===== config.mk =====
export PLATFORM = ihp-sg13g2
export DESIGN_NAME = spi_slave_burst_ctrl_flat
export DESIGN_NICKNAME = d
export VERILOG_FILES = /design/src/rtl/spi_slave_burst_ctrl_if.sv /design/src/rtl/spi_slave_burst_ctrl.sv /design/src/flat_wrapper.sv
export SDC_FILE = /design/constraint.sdc
export NUM_CORES = 1
export LEC_CHECK = 0
export BUFFER_PORTS_ARGS = -buffer_cell sg13g2_buf_2
export CAP_MARGIN = 30
export CELL_PAD_IN_SITES_DETAIL_PLACEMENT = 0
export CELL_PAD_IN_SITES_GLOBAL_PLACEMENT = 1
export CORE_UTILIZATION = 47
export CTS_CLUSTER_DIAMETER = 120
export CTS_CLUSTER_SIZE = 4
export DETAILED_ROUTE_END_ITERATION = 10
export HOLD_SLACK_MARGIN = 0.06
export PLACE_DENSITY = 0.91
export RECOVER_POWER = 25
export SETUP_SLACK_MARGIN = 0.02
export SLEW_MARGIN = 20
export SYNTH_ARGS = -nofsm -noshare
export SYNTH_HDL_FRONTEND = slang
export SYNTH_SLANG_ARGS = --single-unit

===== constraint.sdc =====
create_clock -name clk -period 1.5 [get_ports clk]
set_input_delay 0.15 -clock clk [delete_from_list [all_inputs] [get_ports clk]]
set_output_delay 0.15 -clock clk [all_outputs]
set_load 0.01 [all_outputs]

===== src/rtl/spi_slave_burst_ctrl_if.sv =====
// rtl/spi_slave_burst_ctrl_if.sv - SPI pins and memory-side strobes of the burst controller
// slave modport is the controller's view; master is the host/memory side.
interface spi_slave_burst_ctrl_if #(
  parameter int DATA_W = 8,
  parameter int ADDR_W = 5
);
  logic              SCK;
  logic              CS;
  logic              MOSI;
  logic              MISO;
  logic [DATA_W-1:0] Data_in;
  logic [DATA_W-1:0] Data_out;
  logic [ADDR_W-1:0] Addr;
  logic              WE;
  logic              RE;
  logic              Wrap;

  modport slave (
    input  SCK, CS, MOSI, Data_in,
    output MISO, Data_out, Addr, WE, RE, Wrap
  );

  modport master (
    output SCK, CS, MOSI, Data_in,
    input  MISO, Data_out, Addr, WE, RE, Wrap
  );
endinterface


===== src/rtl/spi_slave_burst_ctrl.sv =====
// rtl/spi_slave_burst_ctrl.sv - SPI slave (CPOL=0, LSB first) bridging frames to memory read/write strobes
// Optional burst modes with address auto-increment are enabled by defining SPI_BURST_EN.
module spi_slave_burst_ctrl #(
  parameter int DATA_W      = 8,
  parameter int ADDR_W      = 5,
  parameter int SYNC_STAGES = 2
) (
  input  logic                  clk,
  input  logic                  rst,
  spi_slave_burst_ctrl_if.slave bus
);
  localparam int MAX_W = (DATA_W > ADDR_W) ? DATA_W : ADDR_W;
  localparam int CNT_W = $clog2(MAX_W + 1);

  typedef enum logic [2:0] {
    IDLE  = 3'd0,
    MODE  = 3'd1,
    ADDR  = 3'd2,
    TURN  = 3'd3,
    RDATA = 3'd4,
    WDATA = 3'd5,
    DONE  = 3'd6
  } state_t;

  logic [SYNC_STAGES-1:0] sck_sync_q, sck_sync_d;
  logic [SYNC_STAGES-1:0] cs_sync_q, cs_sync_d;
  logic [SYNC_STAGES-1:0] mosi_sync_q, mosi_sync_d;
  logic [SYNC_STAGES-1:0] sync_vld_q, sync_vld_d;
  logic                   sck_prev_q, sck_prev_d;
  logic                   armed_q, armed_d;
  state_t                 state_q, state_d;
  logic [CNT_W-1:0]       cnt_q, cnt_d;
  logic [1:0]             mode_q, mode_d;
  logic [ADDR_W-1:0]      addr_sh_q, addr_sh_d;
  logic [ADDR_W-1:0]      addr_q, addr_d;
  logic [DATA_W-1:0]      shreg_q, shreg_d;
  logic [DATA_W-1:0]      data_out_q, data_out_d;
  logic                   we_q, we_d;
  logic                   re_q, re_d;
  logic                   wrap_q, wrap_d;

  logic                   sck_s, cs_s, mosi_s, sck_rise;
  logic                   burst;
  logic [ADDR_W-1:0]      addr_inc;
  logic                   addr_wrap;

  assign sck_s    = sck_sync_q[SYNC_STAGES-1];
  assign cs_s     = cs_sync_q[SYNC_STAGES-1];
  assign mosi_s   = mosi_sync_q[SYNC_STAGES-1];
  assign sck_rise = sck_s & ~sck_prev_q;

`ifdef SPI_BURST_EN
  assign burst     = mode_q[0];
  assign addr_inc  = addr_q + 1'b1;
  assign addr_wrap = &addr_q;
`else
  assign burst     = 1'b0;
  assign addr_inc  = addr_q;
  assign addr_wrap = 1'b0;
  logic unused_mode0;
  assign unused_mode0 = mode_q[0];
`endif

  // Frames are only accepted once CS has been seen high through a fully flushed
  // synchroniser, so a reset in the middle of a frame cannot resume that frame.
  always_comb begin
    sck_sync_d  = {sck_sync_q[SYNC_STAGES-2:0], bus.SCK};
    cs_sync_d   = {cs_sync_q[SYNC_STAGES-2:0], bus.CS};
    mosi_sync_d = {mosi_sync_q[SYNC_STAGES-2:0], bus.MOSI};
    sync_vld_d  = {sync_vld_q[SYNC_STAGES-2:0], 1'b1};
    sck_prev_d  = sck_s;
    armed_d     = armed_q | (cs_s & sync_vld_q[SYNC_STAGES-1]);
  end

  always_comb begin
    state_d    = state_q;
    cnt_d      = cnt_q;
    mode_d     = mode_q;
    addr_sh_d  = addr_sh_q;
    addr_d     = addr_q;
    shreg_d    = shreg_q;
    data_out_d = data_out_q;
    we_d       = 1'b0;
    re_d       = 1'b0;
    wrap_d     = 1'b0;

    if (cs_s) begin
      state_d = IDLE;
      cnt_d   = '0;
    end else begin
      case (state_q)
        IDLE: begin
          if (armed_q) begin
            state_d = MODE;
            cnt_d   = '0;
          end
        end
        MODE: begin
          if (sck_rise) begin
            mode_d = {mosi_s, mode_q[1]};
            if (cnt_q == CNT_W'(1)) begin
              cnt_d   = '0;
              state_d = ADDR;
            end else begin
              cnt_d = cnt_q + 1'b1;
            end
          end
        end
        ADDR: begin
          if (sck_rise) begin
            addr_sh_d = {mosi_s, addr_sh_q[ADDR_W-1:1]};
            if (cnt_q == CNT_W'(ADDR_W - 1)) begin
              cnt_d   = '0;
              addr_d  = addr_sh_d;
              state_d = mode_q[1] ? WDATA : TURN;
            end else begin
              cnt_d = cnt_q + 1'b1;
            end
          end
        end
        TURN: begin
          // RE is held for the clk after the dummy rise; memory data is captured at its end.
          if (re_q) begin
            shreg_d = bus.Data_in;
            cnt_d   = '0;
            state_d = RDATA;
          end else if (sck_rise) begin
            re_d = 1'b1;
          end
        end
        RDATA: begin
          if (sck_rise) begin
            shreg_d = {1'b0, shreg_q[DATA_W-1:1]};
            if (cnt_q == CNT_W'(DATA_W - 1)) begin
              cnt_d = '0;
              if (burst) begin
                addr_d  = addr_inc;
                wrap_d  = addr_wrap;
                state_d = TURN;
              end else begin
                state_d = DONE;
              end
            end else begin
              cnt_d = cnt_q + 1'b1;
            end
          end
        end
        WDATA: begin
          if (we_q && burst) begin
            addr_d = addr_inc;
            wrap_d = addr_wrap;
          end
          if (sck_rise) begin
            shreg_d = {mosi_s, shreg_q[DATA_W-1:1]};
            if (cnt_q == CNT_W'(DATA_W - 1)) begin
              cnt_d      = '0;
              data_out_d = shreg_d;
              we_d       = 1'b1;
              if (!burst) begin
                state_d = DONE;
              end
            end else begin
              cnt_d = cnt_q + 1'b1;
            end
          end
        end
        DONE: begin
          state_d = DONE;
        end
        default: begin
          state_d = IDLE;
          cnt_d   = '0;
        end
      endcase
    end
  end

  always_ff @(posedge clk or negedge rst) begin
    if (!rst) begin
      sck_sync_q  <= '0;
      cs_sync_q   <= '1;
      mosi_sync_q <= '0;
      sync_vld_q  <= '0;
      sck_prev_q  <= 1'b0;
      armed_q     <= 1'b0;
      state_q     <= IDLE;
      cnt_q       <= '0;
      mode_q      <= '0;
      addr_sh_q   <= '0;
      addr_q      <= '0;
      shreg_q     <= '0;
      data_out_q  <= '0;
      we_q        <= 1'b0;
      re_q        <= 1'b0;
      wrap_q      <= 1'b0;
    end else begin
      sck_sync_q  <= sck_sync_d;
      cs_sync_q   <= cs_sync_d;
      mosi_sync_q <= mosi_sync_d;
      sync_vld_q  <= sync_vld_d;
      sck_prev_q  <= sck_prev_d;
      armed_q     <= armed_d;
      state_q     <= state_d;
      cnt_q       <= cnt_d;
      mode_q      <= mode_d;
      addr_sh_q   <= addr_sh_d;
      addr_q      <= addr_d;
      shreg_q     <= shreg_d;
      data_out_q  <= data_out_d;
      we_q        <= we_d;
      re_q        <= re_d;
      wrap_q      <= wrap_d;
    end
  end

  assign bus.MISO     = (state_q == RDATA) ? shreg_q[0] : 1'b0;
  assign bus.Data_out = data_out_q;
  assign bus.Addr     = addr_q;
  assign bus.WE       = we_q;
  assign bus.RE       = re_q;
  assign bus.Wrap     = wrap_q;
endmodule


===== src/flat_wrapper.sv =====
// flat-port wrapper written by rule: the top's interface ports become plain ports
module spi_slave_burst_ctrl_flat 
#(
  parameter int DATA_W      = 8,
  parameter int ADDR_W      = 5,
  parameter int SYNC_STAGES = 2
)
  (clk, rst, bus_SCK, bus_CS, bus_MOSI, bus_Data_in, bus_MISO, bus_Data_out, bus_Addr, bus_WE, bus_RE, bus_Wrap);
  spi_slave_burst_ctrl_if #(.DATA_W(DATA_W), .ADDR_W(ADDR_W)) bus_i ();
  input  logic clk;
  input  logic rst;
  input wire logic [$bits(bus_i.SCK)-1:0] bus_SCK;
  input wire logic [$bits(bus_i.CS)-1:0] bus_CS;
  input wire logic [$bits(bus_i.MOSI)-1:0] bus_MOSI;
  input wire logic [$bits(bus_i.Data_in)-1:0] bus_Data_in;
  output wire logic [$bits(bus_i.MISO)-1:0] bus_MISO;
  output wire logic [$bits(bus_i.Data_out)-1:0] bus_Data_out;
  output wire logic [$bits(bus_i.Addr)-1:0] bus_Addr;
  output wire logic [$bits(bus_i.WE)-1:0] bus_WE;
  output wire logic [$bits(bus_i.RE)-1:0] bus_RE;
  output wire logic [$bits(bus_i.Wrap)-1:0] bus_Wrap;
  assign bus_i.SCK = bus_SCK;
  assign bus_i.CS = bus_CS;
  assign bus_i.MOSI = bus_MOSI;
  assign bus_i.Data_in = bus_Data_in;
  assign bus_MISO = bus_i.MISO;
  assign bus_Data_out = bus_i.Data_out;
  assign bus_Addr = bus_i.Addr;
  assign bus_WE = bus_i.WE;
  assign bus_RE = bus_i.RE;
  assign bus_Wrap = bus_i.Wrap;
  spi_slave_burst_ctrl #(.DATA_W(DATA_W), .ADDR_W(ADDR_W), .SYNC_STAGES(SYNC_STAGES)) u_core (.clk(clk), .rst(rst), .bus(bus_i));
endmodule

# [Word-level counts from Yosys, hierarchy flattened]
# Index checks and enable logic that the tools add are counted.
[word_totals] regBits=47 in_bits=13 output_inout_bits=17 wordCells=86
[op_classes] add_sub_neg=1 n_eq_ne=21 n_mux=34 bitwise_logic=5 n_reduce_logical=10
[op_table] op="$mux 4" count=9
[op_table] op="$mux 3" count=10
[op_table] op="$mux 8" count=3
[op_table] op="$ne 3x1->1 const B" count=8
[op_table] op="$pmux 4 s6" count=1
[op_table] op="$pmux 8 s3" count=1
[op_table] op="$pmux 3 s6" count=1
[op_table] op="$eq 3x3->1 const B" count=3
[op_table] op="$mux 1" count=9
[op_table] op="$eq 4x3->1 const B" count=2
[op_table] op="$ne 2x1->1 const B" count=4
[op_table] op="$reduce_and 4->1" count=2
[op_table] op="$reduce_and 8->1" count=1
[op_table] op="$eq 3x2->1 const B" count=2
[op_table] op="$reduce_and 3->1" count=2
[op_table] op="$reduce_and 6->1" count=1
[op_table] op="$reduce_and 5->1" count=1
[op_table] op="$add 4x1->4 const B" count=1
[op_table] op="$eq 4x1->1 const B" count=1
[op_table] op="$eq 3x1->1 const B" count=1
[op_table] op="$logic_not 3->1" count=1
[op_table] op="$reduce_bool 3->1" count=1
[op_table] op="$and 1x1->1" count=2
[op_table] op="$not 1->1" count=2
[op_table] op="other kinds (2)" count=2

# [Logic depth before layout (Yosys ltp)]
# Gate-level depths: netlist of run 1.
[logic_depth] word_depth=6 mapped_depth=8 mapped_depth_nobuf=6

# [Worst setup path after synthesis of run 1]
# OpenSTA, ideal clock, no wires.
[synth_timing] kind="reg-to-reg" startpoint="register u_core.state_q[1]" endpoint="register u_core.cnt_q[2]" setup_ns=0.116 arrival_ns=1.080 t_required_ns=1.384 slack_ns=0.304 stages_incl_launch_ff=7 path_buffers=1 cell_sequence="dfrbpq_1 buf_16 mux2_1 a221oi_1 nand2_2 nor4_2 or3_1"
[synth_via] elab_chain_len=4 word_cells_on_any_way=17 cone_classes="eq/ne: 12; mux: 2; reduce/logical: 3"
[synth_lines] item="start, declared" line_no="spi_slave_burst_ctrl.sv:31" source="state_t state_q, state_d;"
[synth_lines] item="start signal, assigned" line_no="spi_slave_burst_ctrl.sv:203" source="state_q <= state_d;"
[synth_lines] item="$eq 3x3->1" line_no="spi_slave_burst_ctrl.sv:91" source="case (state_q)"
[synth_lines] item="$reduce_or 2->1 (no line)"
[synth_lines] item="$ne 3x1->1 (no line) / $pmux 4 s6 (equally long branches)"
[synth_lines] item="$reduce_and 6->1 (no line) / $mux 4 (equally long branches)"
[synth_lines] item="end signal, assigned" line_no="spi_slave_burst_ctrl.sv:204" source="cnt_q <= cnt_d;"
[synth_lines] item="end, declared" line_no="spi_slave_burst_ctrl.sv:32" source="logic [CNT_W-1:0] cnt_q, cnt_d;"
# Several ways; a longest one is shown, not always the timed one.
# A chain may end at the register's enable or synchronous reset.

# [Worst setup path in the final report of run 1]
[layout_timing] startpoint="register u_core.state_q[2]" endpoint="register u_core.state_q[1]"
[layout_via] elab_chain_len=4 word_cells_on_any_way=19 cone_classes="eq/ne: 14; mux: 2; reduce/logical: 3"
[layout_lines] item="$eq 3x3->1" line_no="spi_slave_burst_ctrl.sv:91"
[layout_lines] item="$reduce_or 2->1 (no line)"
[layout_lines] item="$ne 3x1->1 (no line) / $pmux 3 s6 (equally long branches)"
[layout_lines] item="$reduce_and 8->1 (no line) / $mux 3 (equally long branches)"
# Several ways; a longest one is shown, not always the timed one.

==> flow_metrics.env, run 1 <==
export IMPL_multi_input_area_um2=1410
export IMPL_grt_pass1_wl_um=9470
export IMPL_netlist_top_cell_by_area="dfrbpq_1"
export IMPL_fmax_ghz=0.735
export IMPL_tightest_slew_ns=0.235
export IMPL_tap_cells=0
export IMPL_power_density_nw_per_um2=675
export IMPL_syn_num_nets=205
export IMPL_synth_seq_cells=45
export IMPL_postSynthCellCount=192
export IMPL_start_util=0.489
export IMPL_routedWlPerCell_um=23.5
export IMPL_setup_viol=0
export IMPL_cts_tree="done"
export IMPL_synthXorXnorAreaFrac=0
export IMPL_finalCritPeriodShare=0.908
export IMPL_rsz0062_at_grt="no"
export IMPL_critPathKind="flop to flop"
export IMPL_path_cells="buf_1, or2_2, nor4_1, a221oi_1, buf_2, nand3_1, a221oi_1, a21o_1"
export IMPL_slowest_delay_ns=0.25
export IMPL_path_clk_slew_ns=0.05
export IMPL_cp_data_arrival_time_ns=1.47
export IMPL_drive_gt1_frac=0.192
export IMPL_crit_family="compound AO/OA/AOI/OAI gates"
export IMPL_dieHeight_um=125
export IMPL_synth_comb_area_leader="simple AND/OR/NAND/NOR gates"
export IMPL_crit_required_ns=1.61
export IMPL_syn_area_per_cell_um2=19.8
export IMPL_use_metal4=0.000307
export IMPL_top_usage_layer="Metal2"
export IMPL_cts_buffer_depth=2
export IMPL_synth_flop_cell="dfrbpq_1"
export IMPL_final_util=0.546
export IMPL_yosys_area_share_simple=0.172
export IMPL_static_leakage_power_nw=244
export IMPL_fp_dieW_um=125
export IMPL_diodes=0
export IMPL_fin_nets=257
export IMPL_ir_worst_vdd_mv=8.74
export IMPL_ys_warn_count=1
export IMPL_clock_latency_ns=0.23
export IMPL_tns_ns=0
export IMPL_ys_types=33
export IMPL_drv_slew=0
export IMPL_cts_resized=0
export IMPL_synth_commonest_cells="45 x dfrbpq_1, 21 x o21ai_1, 19 x mux2_1, 17 x nand2_1, 12 x a21oi_1"
export IMPL_fin_crit_ns=1.36
export IMPL_hold_viol=0
export IMPL_cts_root_buffer="buf_4"
export IMPL_synthMuxAreaShare=0.0908
export IMPL_netlist_area_um2=3800
export IMPL_grt_ovfl_total=0
export IMPL_cts_made_buffers=9
export IMPL_fp_row_count=23
export IMPL_grt_pass1_vias=1612
export IMPL_cp_common_cell="a221oi_1"
export IMPL_synth_compound_area_share=0.108
export IMPL_die_area_um2=15600
export IMPL_antenna_found_initial=0
export IMPL_gp_congestion=0.454
export IMPL_yosysTopAreaCellShare=0.581
export IMPL_vias=1483
export IMPL_viasPerCell=6.05
export IMPL_slew_headroom=0.906
export IMPL_use_metal2=0.134
export IMPL_final_seq_area_um2=2200
export IMPL_grt_max_degree=9
export IMPL_io_buffers=28
export IMPL_drc_errors=0
export IMPL_hold_class="input port to flop"
export IMPL_first_pass_iters=4
export IMPL_drv_fanout=0
export IMPL_clock_sinks=45
export IMPL_htree_levels=3
export IMPL_path_buf_inv=2
export IMPL_synth_most_common_cell="dfrbpq_1"
export IMPL_io_pins=30
export IMPL_globalRoutemetal3Util=0.0879
export IMPL_core_um2=7760
export IMPL_areaGrowthSynthToFinish_pct=11.7
export IMPL_ant_nets=0
export IMPL_drt_wl_total_um=5750
export IMPL_fillers=417
export IMPL_synthTopCellsByArea="dfrbpq_1 58%, mux2_1 9.1%, o21ai_1 5.0%"
export IMPL_critPathSlowestCell="dfrbpq_1"
export IMPL_critPathMaxFanout=7
export IMPL_dp_hpwl_um=4400
export IMPL_outcome="complete, no violations"
export IMPL_first_iter_violations=104
export IMPL_synth_seq_area_share=0.581
export IMPL_grt_total_usage=0.0540
export IMPL_cp_start_kind="flop"
export IMPL_finClkSkew_ns=0.00623
export IMPL_cap_violations=0
export IMPL_end_kind="flop"
## layout make-up
cell class / count / area share
clock inverters: 3 / 0.00385
multi-input cells: 131 / 0.332
clock buffers: 9 / 0.0308
inverters: 6 / 0.00770
tie cells: 2 / 0.00342
flip-flops and latches: 45 / 0.520
repair buffers: 49 / 0.103
## path summary, 6_finish.rpt
check                                      from              endpoint  slack (ns)  cells after the start
max                           u_core.state_q[2]     u_core.state_q[1]        0.14                      8
min                              bus_Data_in[3]     u_core.shreg_q[3]        0.13                      3
max reg2reg                   u_core.state_q[2]     u_core.state_q[1]        0.14                      8
min reg2reg                u_core.sync_vld_q[0]  u_core.sync_vld_q[1]        0.19                      0
max in group asynchronous                   rst     u_core.sck_prev_q        0.87                      3
min in group asynchronous                   rst     u_core.shreg_q[5]        0.21                      1
## layer usage
layer	vias to the layer above	routed length [µm]	share of wire
Metal4	0	112	0.019
Metal3	19	2560	0.44
Metal2	660	3080	0.54
Metal1	804	-	-
Metal5	-	0	0
## worst register-to-register path, stage by stage (launching register included)
cell and delay (ns):
dfrbpq_1 0.25, buf_1 0.17, or2_2 0.13, nor4_1 0.05
a221oi_1 0.12, buf_2 0.14, nand3_1 0.15, a221oi_1 0.14
a21o_1 0.10
## where the power goes
part | internal, W | switching [W]
logic | 0.000220 | 0.000286
clock network | 0.000226 | 0.000252
registers | 0.00179 | 0.0000823
## kinds of logic (layout without fill, tap and decap cells)
logic type / Yosys count / count (layout)
and+or+nand+nor: 71 / 71
DFF: 45 / 45
AOI/OAI and AO/OA: 41 / 41
muxes: 19 / 19
buffers and inverters: 14 / 67
other: 2 / 2
## flip-flops by register name, summed over array words and instances (netlist names)
signal	count
u_core.bus.Data_out	8
u_core.shreg_q	8
u_core.bus.Addr	5
u_core.addr_sh_q	4
u_core.cnt_q	4
u_core.state_q	3
u_core.cs_sync_q	2
u_core.mosi_sync_q	2
u_core.sck_sync_q	2
u_core.sync_vld_q	2
u_core.armed_q	1
u_core.bus.RE	1
u_core.bus.WE	1
u_core.mode_q	1
u_core.sck_prev_q	1
## layout by cell type (no fill, tap or decap), types with 4 or more instances in the layout
master,count
nand3_1,4
nor3_1,5
a221oi_1,4
inv_1,9
nor2_1,8
a21oi_1,12
buf_2,29
o21ai_1,21
mux2_1,19
and2_1,10
nand2b_1,6
buf_4,9
dfrbpq_1,45
a21o_1,4
buf_1,17
nand2_1,17
## per-stage QoR
step | instances | power (W) | hold WS, ns | setup WS [ns] | area [µm²]
floorplan | 192 | 0.00231 | 0.182 | 0.304 | 3800
global placement | 229 | 0.00238 | 0.184 | 0.206 | 4040
detailed placement | 229 | 0.00239 | 0.188 | 0.109 | 4040
CTS | 244 | 0.00287 | 0.120 | 0.101 | 4230
global route | 245 | 0.00300 | 0.113 | 0.0148 | 4240
finish | 245 | 0.00286 | 0.128 | 0.139 | 4240
## timing repair
| action | CTS | global route |
|---|---|---|
| setup buffers | 0 | 1 |
| endpoints found under the hold margin | 3 | 0 |
| endpoints found under the setup margin | 0 | 2 |
| hold buffers | 3 | 0 |
(Power assumes the default switching activity.)
==> run 2, diff against run 1 <==
--- a/config.mk
+++ b/config.mk
@@ -5,11 +5,12 @@
 export SDC_FILE = /design/constraint.sdc
 export NUM_CORES = 1
 export LEC_CHECK = 0
+export ABC_AREA = 1
 export BUFFER_PORTS_ARGS = -buffer_cell sg13g2_buf_2
 export CAP_MARGIN = 30
 export CELL_PAD_IN_SITES_DETAIL_PLACEMENT = 0
 export CELL_PAD_IN_SITES_GLOBAL_PLACEMENT = 1
-export CORE_UTILIZATION = 47
+export CORE_UTILIZATION = 45
 export CTS_CLUSTER_DIAMETER = 120
 export CTS_CLUSTER_SIZE = 4
 export DETAILED_ROUTE_END_ITERATION = 10
==> run 2 against run 1 <==
Net effect:
- clock power grew 2%
- wire length grew 2.5%
- count of clock-buffer cells in the layout is the same
- total power grew 1.9%
- cell count grew 17%
- critical path type is now flop to output port
- largest cell class unchanged
- largest power group unchanged
==> flow_metrics.env, run 2 <==
export IMPL_outcome="complete, no violations"
export IMPL_yosysTopAreaCellShare=0.592
export IMPL_start_util=0.474
export IMPL_critPathKind="flop to output port"
export IMPL_grt_pass1_wl_um=9920
export IMPL_cp_start_kind="flop"
export IMPL_drt_wl_total_um=5900
export IMPL_dp_hpwl_um=4510
export IMPL_ys_warn_count=1
export IMPL_reg2reg_depth=7
export IMPL_hold_class="input port to flop"
export IMPL_pwr_share_comb=0.161
export IMPL_synth_seq_area_share=0.592
export IMPL_grt_pass1_vias=1730
export IMPL_dpl_instance_area_um2=4050
export IMPL_finClkSkew_ns=0.00390
export IMPL_critPathSlowestCell="dfrbpq_1"
export IMPL_path_buf_inv=3
export IMPL_rsz0062_at_grt="no"
export IMPL_final_cell_mix="64 x nand2_1, 45 x dfrbpq_1, 36 x o21ai_1"
export IMPL_ant_nets=0
export IMPL_intPower_w=0.00228
export IMPL_netlist_top_cell_by_area="dfrbpq_1"
export IMPL_routedWlPerCell_um=20.6
export IMPL_slew_headroom=0.898
export IMPL_static_leakage_power_nw=243
export IMPL_cts_tree="done"
export IMPL_io_pins=30
export IMPL_cap_violations=0
export IMPL_syn_num_nets=242
export IMPL_grt_ovfl_total=0
export IMPL_path_cells="buf_1, nor2_2, buf_1, and3_1, buf_2"
export IMPL_synthTopCellsByArea="dfrbpq_1 59%, nand2_1 12%, o21ai_1 8.8%"
export IMPL_drv_fanout=0
export IMPL_crit_cells=5
export IMPL_fmax_ghz=0.779
export IMPL_antenna_found_initial=0
export IMPL_viasPerCell=5.63
export IMPL_io_buffers=28
export IMPL_postSynthCellCount=229
export IMPL_crit_required_ns=1.35
export IMPL_end_kind="output port"
export IMPL_core_um2=7850
export IMPL_slowest_delay_ns=0.24
export IMPL_diodes=0
export IMPL_first_pass_iters=4
export IMPL_htree_levels=3
export IMPL_grt_max_degree=9
export IMPL_die_area_um2=15900
export IMPL_hold_viol=0
export IMPL_drive_gt1_frac=0.157
export IMPL_cts_root_buffer="buf_4"
export IMPL_final_common_cell="nand2_1"
export IMPL_tightest_slew_ns=0.256
export IMPL_grt_total_usage=0.0566
export IMPL_clkPwrFrac=0.168
export IMPL_power_frac_seq=0.671
export IMPL_synth_flop_cell="dfrbpq_1"
export IMPL_ys_types=28
export IMPL_drv_slew=0
export IMPL_clock_latency_ns=0.23
export IMPL_first_iter_violations=56
export IMPL_gp_congestion=0.483
export IMPL_switchingPower_w=0.000641
export IMPL_synth_seq_cells=45
export IMPL_fp_dieW_um=126
export IMPL_syn_area_per_cell_um2=16.3
export IMPL_fin_ws_ns=0.217
export IMPL_final_util=0.540
export IMPL_path_clk_slew_ns=0.04
export IMPL_synth_commonest_cells="64 x nand2_1, 45 x dfrbpq_1, 36 x o21ai_1, 24 x inv_1, 12 x nor2_1"
export IMPL_cts_buffer_depth=2
export IMPL_vias=1609
export IMPL_critPathMaxFanout=6
export IMPL_fp_row_count=23
export IMPL_postCtsSetupBuffers=0
export IMPL_netlist_area_um2=3720
export IMPL_detailedPlace_worstSlack_ns=0.292
export IMPL_drc_errors=0
export IMPL_cts_made_buffers=9
export IMPL_dieHeight_um=126
export IMPL_tap_cells=0
export IMPL_crit_family="buffers and inverters"
export IMPL_final_area_um2=4240
export IMPL_ir_worst_vdd_mv=10.9
export IMPL_cp_common_cell="buf_1"
export IMPL_hold_depth=3
export IMPL_synth_most_common_cell="nand2_1"
export IMPL_setup_viol=0
export IMPL_clock_sinks=45
export IMPL_finalCritPeriodShare=0.855
export IMPL_fin_crit_ns=1.28
export IMPL_areaGrowthSynthToFinish_pct=13.9
export IMPL_power_density_nw_per_um2=688
export IMPL_fin_nets=298
export IMPL_swShare=0.220
export IMPL_tns_ns=0
export IMPL_cp_data_arrival_time_ns=1.13
## run 2: kinds of logic (layout without fill, tap and decap cells)
family / count (synthesis) / count (layout) / synth area share
compound gates: 43 / 43 / 0.107
other cells: 2 / 2 / 0.00390
simple gates: 103 / 103 / 0.224
xor+xnor: 3 / 3 / 0.0117
flops: 45 / 45 / 0.592
buf+inv: 33 / 90 / 0.0614
## run 2: layout make-up
class,count,area [µm²]
timing repair buffer,52,454
clock inverter,3,16.3
tie,2,14.5
multi-input combinational,149,1270
clock buffer,9,131
inverter,26,145
sequential,45,2200
fill,449,3610
## run 2: path summary, 6_finish.rpt
path	to	slack, ns	startpoint
worst max-delay path	bus_MISO	0.22	u_core.state_q[1]
worst min-delay path	u_core.shreg_q[6]	0.15	bus_Data_in[6]
worst max register to register	u_core.bus.Addr[0]	0.26	u_core.state_q[1]
worst min register to register	u_core.sck_sync_q[1]	0.20	u_core.sck_sync_q[0]
max in group asynchronous	u_core.bus.Addr[0]	0.79	rst
min in group asynchronous	u_core.shreg_q[3]	0.21	rst
## run 2: power by group through the flow
stage	clock [W]	sequential (W)	combinational [W]
floorplan	0	0.00195	0.000362
global placement	0	0.00198	0.000450
detailed placement	0	0.00198	0.000458
CTS	0.000494	0.00196	0.000467
global route	0.000549	0.00198	0.000543
finish	0.000489	0.00196	0.000469
## run 2: worst register-to-register path: stages, from the launching register on
cell	delay, ns
dfrbpq_1	0.25
buf_1	0.17
inv_2	0.05
nor3_2	0.14
nor2b_2	0.15
nand2b_1	0.09
buf_1	0.15
o21ai_1	0.11
## run 2: what timing repair did
| item | in CTS | in global routing |
|---|---|---|
| hold buffers | 3 | 0 |
| hold endpoints to repair | 3 | 0 |
| resized for setup | 0 | 0 |
## run 2: through the flow
step                      hold WS (ns)  std cells  power [W]
after floorplan                  0.182        229    0.00231
after global placement           0.184        271    0.00242
after detailed placement         0.184        271    0.00244
after CTS                        0.139        286    0.00292
after global routing             0.123        286    0.00307
final                            0.146        286    0.00292
## run 2: routing by layer
| metal | vias up | GRT usage | routed length [µm] |
|---|---|---|---|
| Metal3 | 18 | 0.0870 | 2560 |
| Metal5 | - | 0 | 0 |
| Metal2 | 715 | 0.142 | 3190 |
| Metal4 | 0 | 0.00421 | 144 |
| Metal1 | 876 | - | - |
==> run 3, diff against run 2 <==
--- a/config.mk
+++ b/config.mk
@@ -7,7 +7,7 @@
 export LEC_CHECK = 0
 export ABC_AREA = 1
 export BUFFER_PORTS_ARGS = -buffer_cell sg13g2_buf_2
-export CAP_MARGIN = 30
+export CAP_MARGIN = 10
 export CELL_PAD_IN_SITES_DETAIL_PLACEMENT = 0
 export CELL_PAD_IN_SITES_GLOBAL_PLACEMENT = 1
 export CORE_UTILIZATION = 45
@@ -15,6 +15,7 @@
 export CTS_CLUSTER_SIZE = 4
 export DETAILED_ROUTE_END_ITERATION = 10
 export HOLD_SLACK_MARGIN = 0.06
+export MAX_ROUTING_LAYER = Metal4
 export PLACE_DENSITY = 0.91
 export RECOVER_POWER = 25
 export SETUP_SLACK_MARGIN = 0.02
==> run 3 against run 2 <==
Net effect:
- critical path type unchanged
- die area unchanged
- clock power down 0.8%
- register-to-register slack about the same
- worst setup slack better by 0.0091 ns
- count of clock-buffer cells in the layout unchanged
- cell count unchanged
- first-iteration DRC count up 27%
- via count up 0.50%
- largest cell class unchanged
==> flow_metrics.env, run 3 (same netlist as run 2, synthesis figures left out) <==
export IMPL_outcome="complete, no violations"
export IMPL_drive_gt1_frac=0.157
export IMPL_reg2reg_from="u_core.state_q[1]"
export IMPL_dp_hpwl_um=4510
export IMPL_fp_row_count=23
export IMPL_cts_buffer_depth=2
export IMPL_clock_sinks=45
export IMPL_power_density_nw_per_um2=686
export IMPL_start_util=0.474
export IMPL_htree_levels=3
export IMPL_clock_latency_ns=0.23
export IMPL_grt_total_usage=0.0785
export IMPL_rsz0062_at_grt="no"
export IMPL_first_iter_violations=71
export IMPL_gp_congestion=0.599
export IMPL_die_area_um2=15900
export IMPL_drc_errors=0
export IMPL_grt_max_degree=9
export IMPL_startpoint="u_core.state_q[1]"
export IMPL_tightest_slew_ns=0.257
export IMPL_drv_slew=0
export IMPL_static_leakage_power_nw=243
export IMPL_fin_ws_ns=0.226
export IMPL_fillers=449
export IMPL_fin_crit_ns=1.27
export IMPL_cp_start_kind="flop"
export IMPL_antenna_found_initial=0
export IMPL_diodes=0
export IMPL_hold_class="input port to flop"
export IMPL_path_clk_slew_ns=0.04
export IMPL_cts_tree="done"
export IMPL_critPathMaxFanout=6
export IMPL_detailedPlace_worstSlack_ns=0.292
export IMPL_grt_pass1_wl_um=9900
export IMPL_instances_no_fill=286
export IMPL_grt_ovfl_total=0
export IMPL_io_pins=30
export IMPL_cts_root_buffer="buf_4"
export IMPL_viasPerCell=5.65
export IMPL_dieHeight_um=126
export IMPL_io_buffers=28
export IMPL_cts_made_buffers=9
export IMPL_final_common_cell="nand2_1"
export IMPL_vias=1617
export IMPL_worstHoldStart="bus_Data_in[6]"
export IMPL_hold_viol=0
export IMPL_dpl_instance_area_um2=4050
export IMPL_setup_viol=0
export IMPL_crit_required_ns=1.35
export IMPL_tap_cells=0
export IMPL_cap_violations=0
export IMPL_ir_worst_vdd_mv=10.9
export IMPL_fin_nets=298
export IMPL_tns_ns=0
export IMPL_grt_pass1_vias=1744
export IMPL_first_pass_iters=4
export IMPL_routedWlPerCell_um=20.6
export IMPL_postCtsSetupBuffers=0
export IMPL_multi_input_area_um2=1270
export IMPL_fp_dieW_um=126
export IMPL_end_kind="output port"
export IMPL_finalCritPeriodShare=0.849
export IMPL_fmax_ghz=0.785
export IMPL_final_cell_mix="64 x nand2_1, 45 x dfrbpq_1, 36 x o21ai_1"
export IMPL_core_um2=7850
export IMPL_wl_metal4_um=189
export IMPL_critPathKind="flop to output port"
export IMPL_finClkSkew_ns=0.00461
export IMPL_wl_metal3_um=2550
export IMPL_route_layer_metal2_wl_um=3170
export IMPL_final_seq_area_um2=2200
export IMPL_placedCellCount=271
export IMPL_final_area_um2=4240
export IMPL_slew_headroom=0.897
export IMPL_drt_wl_total_um=5900
export IMPL_r2r_setup_slack_ns=0.27
export IMPL_areaGrowthSynthToFinish_pct=13.9
export IMPL_cp_data_arrival_time_ns=1.12
export IMPL_ant_nets=0
export IMPL_drv_fanout=0
-- run 3: cell counts in the layout (fill, tap and decap cells not counted) --
Identical to the previous run, type by type.
-- run 3: path summary, 6_finish.rpt --
path,end,depth (start not counted)
max in group asynchronous,u_core.bus.Addr[0],3
min reg2reg,u_core.sck_sync_q[1],0
min in group asynchronous,u_core.shreg_q[3],1
min,u_core.shreg_q[6],3
max reg2reg,u_core.bus.Addr[0],7
max,bus_MISO,5
-- run 3: stage by stage --
step	hold WS [ns]	power (W)	util
after CTS	0.139	0.00292	0.541
final	0.149	0.00291	0.540
after global placement	0.184	0.00242	0.516
after floorplan	0.182	0.00231	-
after global routing	0.124	0.00307	0.540
after detailed placement	0.184	0.00244	0.516
-- run 3: layer usage --
layer   track usage  part of all wire  up-vias
Metal1            -                 -      876
Metal2        0.141              0.54      714
Metal3       0.0875              0.43       27
Metal4      0.00421             0.032        0
Metal5            -                 0        -
-- run 3: layout make-up --
| cell class | instances | area share |
|---|---|---|
| clock buffers | 9 | 0.0308 |
| clock inverters | 3 | 0.00385 |
| inverters | 26 | 0.0342 |
| multi-input cells | 149 | 0.301 |
| flip-flops and latches | 45 | 0.520 |
| tie cells | 2 | 0.00342 |
| repair buffers | 52 | 0.107 |
-- run 3: repair_timing --
action                                 4_1_cts  5_1_grt
hold buffers                                 3        0
gates resized for setup                      0        0
endpoints found under the hold margin        3        0
-- run 3: critical path, cell delays in order (launching register included) --
cell and delay [ns]:
dfrbpq_1 0.24, buf_1 0.14, nor2_2 0.13, buf_1 0.16, and3_1 0.14, buf_2 0.08
-- run 3: power breakdown --
group	internal [W]	switching (W)	total, W
clock network	0.000226	0.000259	0.000485
logic	0.000174	0.000293	0.000467
registers	0.00187	0.0000830	0.00196
total	0.00228	0.000634	0.00291
